<file path="src/rtl/card_pkg.sv">
// card_pkg: shared types and default geometry for the card sprite reader.
//   color_t      colour code
//   coord_t      pixel coordinate
//   card_addr_t  card image memory address {row, col}
//   CARD_W/CARD_H card bitmap size in pixels, TRANSPARENT_C see-through code
package card_pkg;

    localparam int unsigned CARD_W_LOG2_C = 4;
    localparam int unsigned CARD_H_LOG2_C = 5;
    localparam int unsigned COORD_W_C     = 8;
    localparam int unsigned COLOR_W_C     = 3;

    localparam int unsigned CARD_W = 1 << CARD_W_LOG2_C;
    localparam int unsigned CARD_H = 1 << CARD_H_LOG2_C;

    typedef logic [COLOR_W_C-1:0]                   color_t;
    typedef logic [COORD_W_C-1:0]                   coord_t;
    typedef logic [CARD_W_LOG2_C+CARD_H_LOG2_C-1:0] card_addr_t;

    localparam color_t TRANSPARENT_C = '0;

endpackage

</file>
<file path="src/rtl/card_pos_shadow.sv">
// card_pos_shadow: double-buffered card origin.
//   A new origin is captured into a shadow register by the pos_load/pos_ready
//   handshake and moved to the active register only on frame_start, so a frame
//   is never drawn with two different origins.
// Ports:
//   clock, reset_n           clock, synchronous active-low reset
//   frame_start              once-per-frame commit pulse
//   pos_load, pos_x, pos_y   origin load request and value
//   pos_ready                no update pending, a new origin can be accepted
//   act_x, act_y             origin currently used by the pixel pipeline
module card_pos_shadow
    import card_pkg::*;
#(
    parameter int unsigned COORD_W = COORD_W_C
) (
    input  logic               clock,
    input  logic               reset_n,
    input  logic               frame_start,
    input  logic               pos_load,
    input  logic [COORD_W-1:0] pos_x,
    input  logic [COORD_W-1:0] pos_y,
    output logic               pos_ready,
    output logic [COORD_W-1:0] act_x,
    output logic [COORD_W-1:0] act_y
);

    logic [COORD_W-1:0] shadow_x;
    logic [COORD_W-1:0] shadow_y;
    logic               pending;
    logic               accept;

    assign pos_ready = ~pending;
    assign accept    = pos_load && pos_ready;

    always_ff @(posedge clock) begin
        if (!reset_n) begin
            shadow_x <= '0;
            shadow_y <= '0;
            act_x    <= '0;
            act_y    <= '0;
            pending  <= 1'b0;
        end else if (frame_start && accept) begin
            // Load coinciding with the commit goes straight to the active origin.
            shadow_x <= pos_x;
            shadow_y <= pos_y;
            act_x    <= pos_x;
            act_y    <= pos_y;
        end else if (frame_start && pending) begin
            act_x   <= shadow_x;
            act_y   <= shadow_y;
            pending <= 1'b0;
        end else if (accept) begin
            shadow_x <= pos_x;
            shadow_y <= pos_y;
            pending  <= 1'b1;
        end
    end

endmodule

</file>
<file path="src/rtl/card_sprite_reader.sv">
// card_sprite_reader: composites a card bitmap over a 256x240 VGA pixel stream.
//   Stage 0: hit test against the active origin, issue RE/rAddr (registered).
//   Stage 1: card memory returns dataOut; valid/background travel alongside.
//   Stage 2: transparent-aware mux of card colour over background.
//   Latency 2 cycles, one pixel per clock.
// Ports:
//   clock, reset_n                         clock, synchronous active-low reset
//   frame_start                            commits a pending origin
//   pix_valid, pix_x, pix_y, bg_color      input pixel stream
//   card_en                                card visible
//   pos_x, pos_y, pos_load, pos_ready      origin update handshake
//   RE, rAddr, dataOut                     card memory read port
//   valid_out, color_out, card_hit         composited pixel stream
// Configuration macro: CARD_SCALE2X_EN doubles the card footprint (each bitmap
// pixel covers 2x2 screen pixels).
module card_sprite_reader
    import card_pkg::*;
#(
    parameter int unsigned              CARD_W_LOG2 = CARD_W_LOG2_C,
    parameter int unsigned              CARD_H_LOG2 = CARD_H_LOG2_C,
    parameter int unsigned              COORD_W     = COORD_W_C,
    parameter int unsigned              COLOR_W     = COLOR_W_C,
    parameter logic [COLOR_W-1:0]       TRANSPARENT = '0
) (
    input  logic                              clock,
    input  logic                              reset_n,
    input  logic                              frame_start,
    input  logic                              pix_valid,
    input  logic [COORD_W-1:0]                pix_x,
    input  logic [COORD_W-1:0]                pix_y,
    input  logic [COLOR_W-1:0]                bg_color,
    input  logic                              card_en,
    input  logic [COORD_W-1:0]                pos_x,
    input  logic [COORD_W-1:0]                pos_y,
    input  logic                              pos_load,
    output logic                              pos_ready,
    output logic                              RE,
    output logic [CARD_W_LOG2+CARD_H_LOG2-1:0] rAddr,
    input  logic [COLOR_W-1:0]                dataOut,
    output logic                              valid_out,
    output logic [COLOR_W-1:0]                color_out,
    output logic                              card_hit
);

`ifdef CARD_SCALE2X_EN
    localparam int unsigned FOOT_W_LOG2 = CARD_W_LOG2 + 1;
    localparam int unsigned FOOT_H_LOG2 = CARD_H_LOG2 + 1;
`else
    localparam int unsigned FOOT_W_LOG2 = CARD_W_LOG2;
    localparam int unsigned FOOT_H_LOG2 = CARD_H_LOG2;
`endif
    localparam logic [COORD_W:0] FOOT_W = (COORD_W+1)'(1 << FOOT_W_LOG2);
    localparam logic [COORD_W:0] FOOT_H = (COORD_W+1)'(1 << FOOT_H_LOG2);

    logic [COORD_W-1:0]     act_x;
    logic [COORD_W-1:0]     act_y;
    logic [COORD_W:0]       dx;
    logic [COORD_W:0]       dy;
    logic                   hit0;
    logic [CARD_W_LOG2-1:0] dx_idx;
    logic [CARD_H_LOG2-1:0] dy_idx;
    logic                   valid1;
    logic [COLOR_W-1:0]     bg1;
    logic                   opaque;

    card_pos_shadow #(
        .COORD_W (COORD_W)
    ) u_pos (
        .clock       (clock),
        .reset_n     (reset_n),
        .frame_start (frame_start),
        .pos_load    (pos_load),
        .pos_x       (pos_x),
        .pos_y       (pos_y),
        .pos_ready   (pos_ready),
        .act_x       (act_x),
        .act_y       (act_y)
    );

    // Offsets carry an extra bit so a pixel left of / above the origin becomes
    // a large unsigned value and fails the range test: no wrap-around.
    always_comb begin
        dx   = {1'b0, pix_x} - {1'b0, act_x};
        dy   = {1'b0, pix_y} - {1'b0, act_y};
        hit0 = pix_valid && card_en && (dx < FOOT_W) && (dy < FOOT_H);
`ifdef CARD_SCALE2X_EN
        dx_idx = dx[CARD_W_LOG2:1];
        dy_idx = dy[CARD_H_LOG2:1];
`else
        dx_idx = dx[CARD_W_LOG2-1:0];
        dy_idx = dy[CARD_H_LOG2-1:0];
`endif
    end

    // Stage 0 -> 1: RE doubles as the stage-1 hit flag.
    always_ff @(posedge clock) begin
        if (!reset_n) begin
            RE     <= 1'b0;
            rAddr  <= '0;
            valid1 <= 1'b0;
            bg1    <= '0;
        end else begin
            RE     <= hit0;
            valid1 <= pix_valid;
            bg1    <= bg_color;
            if (hit0) begin
                rAddr <= {dy_idx, dx_idx};
            end
        end
    end

    assign opaque = RE && (dataOut != TRANSPARENT);

    // Stage 1 -> 2: compositing; bubbles carry colour 0.
    always_ff @(posedge clock) begin
        if (!reset_n) begin
            valid_out <= 1'b0;
            color_out <= '0;
            card_hit  <= 1'b0;
        end else begin
            valid_out <= valid1;
            card_hit  <= valid1 && opaque;
            if (!valid1) begin
                color_out <= '0;
            end else if (opaque) begin
                color_out <= dataOut;
            end else begin
                color_out <= bg1;
            end
        end
    end

endmodule
</file>
<file path="config.mk">
export PLATFORM = asap7
export DESIGN_NAME = card_sprite_reader
export DESIGN_NICKNAME = d
export VERILOG_FILES = /design/src/rtl/card_pkg.sv /design/src/rtl/card_pos_shadow.sv /design/src/rtl/card_sprite_reader.sv
export SDC_FILE = /design/constraint.sdc
export NUM_CORES = 1
export LEC_CHECK = 0
export ABC_AREA = 1
export CAP_MARGIN = 20
export CORE_ASPECT_RATIO = 2
export CORE_MARGIN = 2
export CORE_UTILIZATION = 60
export CORNER = BC
export CTS_CLUSTER_DIAMETER = 10
export CTS_CLUSTER_SIZE = 16
export DETAILED_ROUTE_END_ITERATION = 10
export DONT_BUFFER_PORTS = 1
export GPL_TIMING_DRIVEN = 0
export PLACE_DENSITY_LB_ADDON = 0.15
export SLEW_MARGIN = 20
export SYNTH_ARGS = -nofsm -noshare
export SYNTH_HDL_FRONTEND = slang
export SYNTH_HIERARCHICAL = 1
export SYNTH_MINIMUM_KEEP_SIZE = 0
export SYNTH_SLANG_ARGS = --single-unit
export TNS_END_PERCENT = 100
</file>
<file path="constraint.sdc">
# times in ps, capacitances in fF
create_clock -name clock -period 555 [get_ports clock]
set_input_delay 111 -clock clock [delete_from_list [all_inputs] [get_ports clock]]
set_output_delay 111 -clock clock [all_outputs]
set_load 2 [all_outputs]
</file>
==> summary.md, run 1 <==
| Metric | Value |
|---|---|
| Critical Path Start Type | primary input |
| GPL Wtd Cong | 0.560 |
| Final wirelength | 978 um |
| Max cap viols | 0 |
| Final Hold Fails | 0 |
| Vias in the first global route | 3,350 |
| # diodes | 0 |
| Later-pin clock latency in the skew report | 45 ps |
| Share of layout cells above drive strength 1 | 0.217 |
| Cell class contributing the biggest share of worst-path delay | simple AND/OR/NAND/NOR gates |
| Via count | 3,465 |
| Initial Utilization | 0.617 |
| Final min period | 272 ps |
| Slowest-stage cell, CP | NOR3x2 |
| Gr usage total | 0.0624 |
| Die span in x | 10.8 um |
| Clk buf depth | 2 |
| Final setup fails | 0 |
| CORE AREA | 91.1 um^2 |
| Relative max-transition margin | 0.706 |
| M3 routed WL | 503 um |
| WL/cell | 1.72 um |
| Cell Pwr Density | 6380 mW/mm^2 |
| Worst EP required | 597 ps |
| Clock transition at path regs | 24 ps |
| Pin count of the biggest net entering global routing | 19 |
| Detailed Routing Iterations Pass 1 | 3 |
| Post-synth top cells | INVx1 (87), DFFHQNx1 (52), NAND2x1 (48) |
| CTS tree | done |
| Netlist Area Pre-Place | 56.2 um^2 |
| Sequential element share of the synthesized area | 0.270 |
| LEAKAGE | 0.0366 uW |
| Highest clock rate | 3680 MHz |
| Vias per inst | 6.08 |
| Setup_tns | 0 ps |
| H-tree depth | 2 |
| Slew Limit Fails | 0 |
| CP max FO | 10 |
| Setup Buffers After CTS | 0 |
| M2 wire length | 344 um |
| Dpl cells | 562 |
| Run status | finished clean |
| Critical Path End Type | flop |
| Post_cts resized | 0 |
| Reg2reg start | u_pos/act_x[1]$_SDFFE_PN0P_ |
| Area of the multi-input gates | 35.4 um^2 |
| Num CTS Buffers | 5 |
| Worst Hold Class | reg2reg |
| Commonest register cell after synthesis | DFFHQNx1 |
| TritonCTS Sinks | 52 |
| Non-filler cells, final | 570 |
| Crit-path cells | INVx1, NAND2x2, FAx1, NOR3x1, OAI21x1, NOR2x1, AOI21x1, NOR3x2, NAND3x1, AOI21x1 |
| Synth area leaders | DFFHQNx1 (27%), AOI21x1 (9.1%), OAI21x1 (9.1%), NAND2x1 (7.5%), INVx1 (6.8%) |
| Die area | 192 um^2 |
| Remaining antenna violation count | 0 |
| Crit path DAT | 314 ps |
| Drc violations | 0 |
| P&R area growth vs syn | 7.68% |
| #FFs+latches synth | 52 |
| Most used cell, CP | AOI21x1 |
| Asr flop ratio synth | 0 |
| CP Buf/Inv Count | 1 |
| Worst path max stage delay | 33 ps |
| RSZ-0062 raised after global routing | no |
| Syn_nets | 508 |
| Port bufs | 0 |
| Row count | 50 |
| Crit path launch | pix_x[0] |
| Final period util | 0.490 |
| Total Nets Final | 515 |
| GRT overflow | 0 |
| Hold path start | valid1$_SDFF_PN0_ |
| Worst IR Drop VDD | 2.18 mV |
| Final HPWL DP | 827 um |
| Unique masters post-synth | 33 |
| WL M4 | 86 um |
| Gate Count Post-Synth | 462 |
| Worst Skew | 3.60 ps |
| Ys Warns | 33 |
| Leading area contributor after synthesis | DFFHQNx1 |
| Reg area | 15.2 um^2 |
| Filler cells | 529 |
| IO Pins | 60 |
| Critical path type | in2reg |
| Starting DRC count in detailed routing | 54 |
| First-pass GRT wire length | 1580 um |
| Post-synth top area share | 0.270 |
| Die height | 17.7 um |
| Hold buffer count at cts | 0 |
| Root Driver | BUFx4 |
| Syn_area_per_cell | 0.122 um^2 |
| Count leader, synth | INVx1 |
| Worst slew pin tran | 94.1 ps |
| Hold_ws | 40.7 ps |
per-stage QoR:
step	instance area, um^2	utilization	setup WS, ps	total power (uW)
2_1_floorplan	56.2	-	249	280
3_3_place_gp	59.1	0.649	232	289
3_5_place_dp	59.1	0.649	230	289
4_1_cts	60.5	0.664	285	388
5_1_grt	60.5	0.664	276	397
6_report	60.5	0.664	283	386
flip-flops by register name, summed over array words and instances (netlist names), 3 cells and up:
register        cells
u_pos/shadow_y      8
bg1                 3
rAddr               9
u_pos/act_x         8
color_out           3
u_pos/shadow_x      8
u_pos/act_y         8
final timing paths:
path                                         endpoint  slack (ps)  cells after the start
worst max-delay path            rAddr[1]$_SDFFE_PN0P_         283                     10
worst min-delay path             valid_out$_SDFF_PN0_          41                      1
worst max register to register  rAddr[1]$_SDFFE_PN0P_         285                     10
worst min register to register   valid_out$_SDFF_PN0_          41                      1
power by group:
| group | total (uW) | internal, uW | switching, uW |
|---|---|---|---|
| logic | 130 | 53.2 | 76.8 |
| clock network | 103 | 49.7 | 53.3 |
| registers | 153 | 149 | 4.59 |
cells by family after synthesis:
kind of cell	count (synthesis)	synth area share
compound gates	122	0.245
xor+xnor	33	0.0947
flops	52	0.270
simple gates	147	0.279
fa+ha+maj	4	0.0119
buf+inv	104	0.100
cell usage in the layout, fill, tap and decap left out, types with 3 or more instances in the layout:
master and count:
AND3x1 10, NAND3x1 12, NAND2x2 4, INVx1 87
AND2x2 9, NAND2x1 48, BUFx6f 5, OA211x2 3
BUFx2 4, XOR2x2 22, AOI21x1 44, BUFx4 5
NOR3x1 7, NOR2x1 43, OA21x2 14, DFFHQNx1 52
INVx2 3, XNOR2x2 9, NOR2x2 10, OAI21x1 44
AO21x1 13
layer usage:
metal	part of all wire	vias up	GRT usage
M1	-	1448	-
M2	0.35	1835	0.119
M3	0.51	148	0.133
M4	0.088	34	0.0262
M5	0.045	0	0.0237
M6	0	0	0
M7	0	-	0
layout make-up:
class | instances | area share
flip-flops and latches | 52 | 0.250
inverters | 91 | 0.0670
multi-input cells | 306 | 0.585
plain buffers | 13 | 0.0260
clock buffers | 6 | 0.0157
well taps | 100 | 0.0482
clock inverters | 2 | 0.00747
No activity file was read; power rests on OpenSTA's default activity.
==> run 2, diff against run 1 <==
- CORE_UTILIZATION: 60 -> 58
- clock period: 555 -> 245 ps (I/O delays scaled with it)
==> run 2 against run 1 <==
Against the previous run: hold slack worse by 38 ps; clock power is 140% higher; first-iteration DRC count down 20%; clock skew decreased by 1.0 ps; combinational power rose to 2.5 times the previous value; die area up 2.4%; via count increased by 4.4%; flip-flop and latch count unchanged; global-route usage up 0.16 points; utilization up 2.4 points; power grew 140%.
==> summary.md, run 2 (same netlist as run 1, synthesis figures left out) <==
| Metric | Value |
|---|---|
| Area of the multi-input gates | 36.7 um^2 (+3.5%) |
| WL/cell | 1.73 um (+0.84%) |
| Finished Cell Area | 63.7 um^2 (+5.3%) |
| Starting DRC count in detailed routing | 43 (-20%) |
| Final wirelength | 1030 um (+4.9%) |
| Die area | 196 um^2 (+2.4%) |
| Biggest register | rAddr |
| Detailed Routing Iterations Pass 1 | 4 (+1) |
| Cell class contributing the biggest share of worst-path delay | simple AND/OR/NAND/NOR gates |
| Clock transition at path regs | 23 ps (-2 ps) |
| Root Driver | BUFx4 |
| CP max FO | 5 (-5) |
| Worst Skew | 2.55 ps (-1.05 ps) |
| GPL Wtd Cong | 0.539 (-3.8%) |
| Slowest-stage cell, CP | DFFHQNx1 |
| Die span in x | 11.0 um (+1.1%) |
| Most common cell after layout, fill and taps aside | INVx1 |
| Vias per inst | 6.10 (+0.39%) |
| M3 routed WL | 580 um (+15%) |
| Run status | finished clean |
| PnR worst setup slack | 2.36 ps (-281 ps) |
| WL M4 | 78 um (-9.3%) |
| H-tree depth | 2 (unchanged) |
| Placement-stage cell area | 59.1 um^2 (unchanged) |
| Drc violations | 0 (unchanged) |
| Slew Limit Fails | 0 (unchanged) |
| Critical path type | reg2reg |
| Max FFs per register | 9 (unchanged) |
| Final Hold Fails | 0 (unchanged) |
| GRT overflow | 0 (unchanged) |
| Crit-path cells | INVx2, NAND2x2, FAx1, BUFx3, NOR2x2, OAI21x1, AND2x2, NOR2x2, OAI21x1, NOR2x2, NAND2x2, OAI21x1, AOI21x1 |
| Worst path max stage delay | 44 ps (+11 ps) |
| Die height | 17.9 um (+1.3%) |
| Setup WS pre-CTS | -21.8 ps (-252 ps) |
| Commonest non-fill, non-tap cells in the layout | INVx1 (80), DFFHQNx1 (52), NAND2x1 (47) |
| CORE AREA | 92.6 um^2 (+1.6%) |
| # diodes | 0 (unchanged) |
| Flop2flop setup slack | 2 ps (-283 ps) |
| Worst EP required | 278 ps (-319 ps) |
| Later-pin clock latency in the skew report | 45 ps (about the same) |
| Critical Path Start Type | flop |
| Row count | 50 (unchanged) |
| Total Nets Final | 538 (+4.5%) |
| CP Buf/Inv Count | 2 (+1) |
| LEAKAGE | 0.0395 uW (+7.8%) |
| Share of layout cells above drive strength 1 | 0.276 (+0.0588) |
| Filler cells | 499 (-5.7%) |
| Critical Path End Type | flop |
| CTS tree | done |
| Final min period | 243 ps |
| Clk buf depth | 2 (unchanged) |
| Port bufs | 0 (unchanged) |
| Worst slew pin tran | 91.1 ps (-3.04 ps) |
| Crit path DAT | 275 ps (-39 ps) |
| Initial Utilization | 0.607 (-0.00972) |
| Num CTS Buffers | 5 (unchanged) |
| IO Pins | 60 (unchanged) |
| TritonCTS Sinks | 52 (unchanged) |
| Pin count of the biggest net entering global routing | 18 (-1) |
| Relative max-transition margin | 0.715 (+0.00950) |
| Cell Pwr Density | 14,500 mW/mm^2 (+130%) |
| Vias in the first global route | 3,578 (+6.8%) |
| Final setup fails | 0 (unchanged) |
| Final period util | 0.990 |
| Via count | 3,619 (+4.4%) |
| M2 wire length | 299 um (-13%) |
| P&R area growth vs syn | 13.4% |
| RSZ-0062 raised after global routing | yes |
| Max cap viols | 0 (unchanged) |
| Highest clock rate | 4120 MHz |
| Final HPWL DP | 845 um (+2.2%) |
| Gr usage total | 0.0640 (+0.00158) |
| Remaining antenna violation count | 0 (unchanged) |
| Reg area | 15.2 um^2 (unchanged) |
| Worst Hold Class | in2reg |
| Worst IR Drop VDD | 5.20 mV (+140%) |
| First-pass GRT wire length | 1650 um (+4.5%) |
## run 2: cell type report
class                           count  area share
Buffer                             13      0.0247
Timing Repair Buffer               19      0.0272
Clock buffer                        7      0.0185
Tap cell                          100      0.0458
Clock inverter                      1     0.00503
Multi-Input combinational cell    310       0.576
Inverter                           91      0.0652
Sequential cell                    52       0.238
## run 2: worst paths after layout
kind                                    start                     to  cells after the start
setup / recovery  u_pos/act_x[0]$_SDFFE_PN0P_  rAddr[0]$_SDFFE_PN0P_                     13
hold / removal                      pix_valid      valid1$_SDFF_PN0_                      1
hold reg to reg             valid1$_SDFF_PN0_   valid_out$_SDFF_PN0_                      1
setup reg to reg  u_pos/act_x[0]$_SDFFE_PN0P_  rAddr[0]$_SDFFE_PN0P_                     13
## run 2: stage by stage
| step | TNS (ps) | total power [uW] | hold slack, ps | instances | utilization |
|---|---|---|---|---|---|
| 2_1_floorplan | 0 | 634 | 38.1 | 462 | - |
| 3_3_place_gp | -140 | 652 | 40.0 | 562 | 0.639 |
| 3_5_place_dp | -189 | 655 | 41.0 | 562 | 0.639 |
| 4_1_cts | 0 | 911 | 0.831 | 576 | 0.667 |
| 5_1_grt | -49.8 | 953 | 0.134 | 593 | 0.688 |
| 6_report | 0 | 926 | 2.86 | 593 | 0.688 |
## run 2: power breakdown
part	switching, uW	internal [uW]	leakage [uW]
logic	195	136	0.0299
registers	10.4	337	0.00845
clock network	113	135	0.00116
total	319	607	0.0395
## run 2: repair_timing
action | 4_1_cts | 5_1_grt
setup buffers | 3 | 13
hold buffers | 0 | 3
hold endpoints to repair | 0 | 3
cloned | 3 | 1
pin swaps | 9 | 20
endpoints found under the setup margin | 10 | 10
gates resized for setup | 7 | 8
## run 2: per-layer routing
layer | vias to the layer above | track usage | part of all wire
M7 | - | 0 | 0
M4 | 42 | 0.0243 | 0.076
M6 | 0 | 0 | 0
M3 | 135 | 0.152 | 0.57
M1 | 1497 | - | -
M5 | 0 | 0.0303 | 0.065
M2 | 1945 | 0.101 | 0.29
==> run 3, diff against run 2 <==
- PLACE_DENSITY: not set -> 0.79
- PLACE_DENSITY_LB_ADDON: 0.15 -> not set
==> run 3 against run 2 <==
Against the previous run: design area decreased by 1.5%; combinational power decreased by 3%; sequential power about the same; sequential share of layout area increased by 0.35 points; worst setup slack got worse by 1.6 ps; die area unchanged; clock-buffer cell count unchanged; critical path depth unchanged; largest cell class unchanged; largest power group unchanged.
==> summary.md, run 3 (same netlist as run 1, synthesis figures left out) <==
| Metric | Value |
|---|---|
| Critical Path End Type | flop |
| Highest clock rate | 4100 MHz (-0.64%) |
| Worst slew pin tran | 86.3 ps (-4.81 ps) |
| Die span in x | 11.0 um (unchanged) |
| Initial Utilization | 0.607 (unchanged) |
| Worst EP required | 277 ps (about the same) |
| Filler cells | 511 (+2.4%) |
| Die height | 17.9 um (unchanged) |
| Root Driver | BUFx4 |
| Later-pin clock latency in the skew report | 45 ps (about the same) |
| Commonest non-fill, non-tap cells in the layout | INVx1 (82), DFFHQNx1 (52), NAND2x1 (48) |
| GPL Wtd Cong | 0.559 (+3.7%) |
| Final min period | 244 ps (+1.56 ps) |
| Final setup fails | 0 (unchanged) |
| Cell Pwr Density | 13,800 mW/mm^2 (-4.8%) |
| Crit path DAT | 276 ps (about the same) |
| Slowest-stage cell, CP | DFFHQNx1 |
| Critical path type | reg2reg |
| Area of the multi-input gates | 36.2 um^2 (-1.4%) |
| Num CTS Buffers | 5 (unchanged) |
| Relative max-transition margin | 0.730 (+0.0150) |
| Fin util | 0.678 (-0.0101) |
| WL/cell | 1.65 um (-4.9%) |
| Max FFs per register | 9 (unchanged) |
| Share of layout cells above drive strength 1 | 0.264 (-0.0122) |
| Logic pwr share | 0.370 (+0.013) |
| Final HPWL DP | 836 um (-1.0%) |
| Run status | finished clean |
| Die area | 196 um^2 (unchanged) |
| Dpl cells | 562 (unchanged) |
| Critical Path Start Type | flop |
| Clock share of power | 0.230 (-0.038) |
| Crit-path cells | INVx2, NAND2x2, FAx1, BUFx3, NOR2x1, OAI21x1, AND2x2, NOR2x1, OAI21x1, BUFx6f, NOR3x2, NAND3x1, AOI21x1 |
| Worst Hold Class | in2reg |
| Sw frac | 0.354 (+0.00954) |
| Worst Skew | 3.38 ps (+0.828 ps) |
| TritonCTS Sinks | 52 (unchanged) |
| Remaining antenna violation count | 0 (unchanged) |
| Via count | 3,585 (-0.94%) |
| Final period util | 0.997 (+0.00636) |
| CTS tree | done |
| CP Buf/Inv Count | 3 (+1) |
| Max cap viols | 0 (unchanged) |
| Total Nets Final | 538 (unchanged) |
| RSZ-0062 raised after global routing | yes |
| Starting DRC count in detailed routing | 33 (-23%) |
| First-pass GRT wire length | 1620 um (-1.9%) |
| Gr usage total | 0.0621 (-0.00191) |
| Cell class contributing the biggest share of worst-path delay | simple AND/OR/NAND/NOR gates |
| Most common cell after layout, fill and taps aside | INVx1 |
| Vias in the first global route | 3,602 (+0.67%) |
| Pin count of the biggest net entering global routing | 17 (-1) |
| Non-filler cells, final | 593 (unchanged) |
| Row count | 50 (unchanged) |
| Port bufs | 0 (unchanged) |
| GRT overflow | 0 (unchanged) |
| Drc violations | 0 (unchanged) |
| Worst path max stage delay | 44 ps (about the same) |
| Switching power | 307 uW (-3.6%) |
| H-tree depth | 2 (unchanged) |
| P_int | 562 uW (-7.6%) |
| # diodes | 0 (unchanged) |
| Vias per inst | 6.05 (-0.94%) |
| Slew Limit Fails | 0 (unchanged) |
| P&R area growth vs syn | 11.7% |
| IO Pins | 60 (unchanged) |
| CORE AREA | 92.6 um^2 (unchanged) |
| Setup_tns | 0 ps (unchanged) |
| Biggest register | rAddr |
| Final wirelength | 976 um (-4.9%) |
| Worst IR Drop VDD | 4.21 mV (-19%) |
| Clock transition at path regs | 22 ps (about the same) |
| Reg area | 15.2 um^2 (unchanged) |
| Sequential Power Share | 0.400 (+0.025) |
| Detailed Routing Iterations Pass 1 | 4 (unchanged) |
| LEAKAGE | 0.0390 uW (-1.2%) |
| Final Hold Fails | 0 (unchanged) |
| CP max FO | 5 (unchanged) |
| Clk buf depth | 2 (unchanged) |
-- run 3: changes by cell type in the layout (fill, tap and decap cells not counted), sizes merged --
cell / delta
BUF: +1
CKINVDC: -1
INV: +1
NOR3: -1
-- run 3: layer usage --
layer / part of all wire / vias up / routed length (um) / global-route usage
M1: - / 1498 / - / -
M2: 0.28 / 1899 / 277 / 0.0945
M3: 0.55 / 134 / 538 / 0.146
M4: 0.083 / 50 / 81 / 0.0247
M5: 0.081 / 4 / 79 / 0.0338
M6: 0 / 0 / 0 / 0
M7: 0 / - / 0 / 0
-- run 3: layout make-up --
type | instances | share of cell area
multi-input cells | 309 | 0.576
well taps | 100 | 0.0464
repair buffers | 20 | 0.0300
inverters | 91 | 0.0657
flip-flops and latches | 52 | 0.241
plain buffers | 13 | 0.0251
clock inverters | 1 | 0.00186
clock buffers | 7 | 0.0137
-- run 3: power by group through the flow --
stage                     registers (uW)  logic [uW]  clock network, uW
final                                347         322                200
after global placement               359         293                  0
after global routing                 348         336                210
after floorplan                      358         276                  0
after detailed placement             360         296                  0
after CTS                            347         316                202
-- run 3: path summary, 6_finish.rpt --
| path | from | to | slack, ps | cells after the start |
|---|---|---|---|---|
| worst max register to register | u_pos/act_x[0]$_SDFFE_PN0P_ | rAddr[6]$_SDFFE_PN0P_ | 0.8 | 13 |
| worst min register to register | valid1$_SDFF_PN0_ | valid_out$_SDFF_PN0_ | 40 | 1 |
| worst min-delay path | reset_n | RE$_SDFF_PN0_ | 2 | 1 |
| worst max-delay path | u_pos/act_x[0]$_SDFFE_PN0P_ | rAddr[6]$_SDFFE_PN0P_ | 0.8 | 13 |
-- run 3: what timing repair did --
action	in CTS	in global routing
hold buffers	0	3
setup buffers	11	6
endpoints found under the hold margin	0	3
cloned	3	0
pin swaps	11	27
endpoints found under the setup margin	10	10
resized for setup	7	1
-- run 3: through the flow --
stage	hold WS, ps	instance area [um^2]	setup slack, ps	total power [uW]
after detailed placement	40.7	59.1	-20.1	656
final	2.18	62.8	0.800	869
after global placement	40.4	59.1	-17.9	652
after CTS	0.944	62.0	0.165	865
after floorplan	38.1	56.2	1.84	634
after global routing	0.424	62.8	-8.73	894
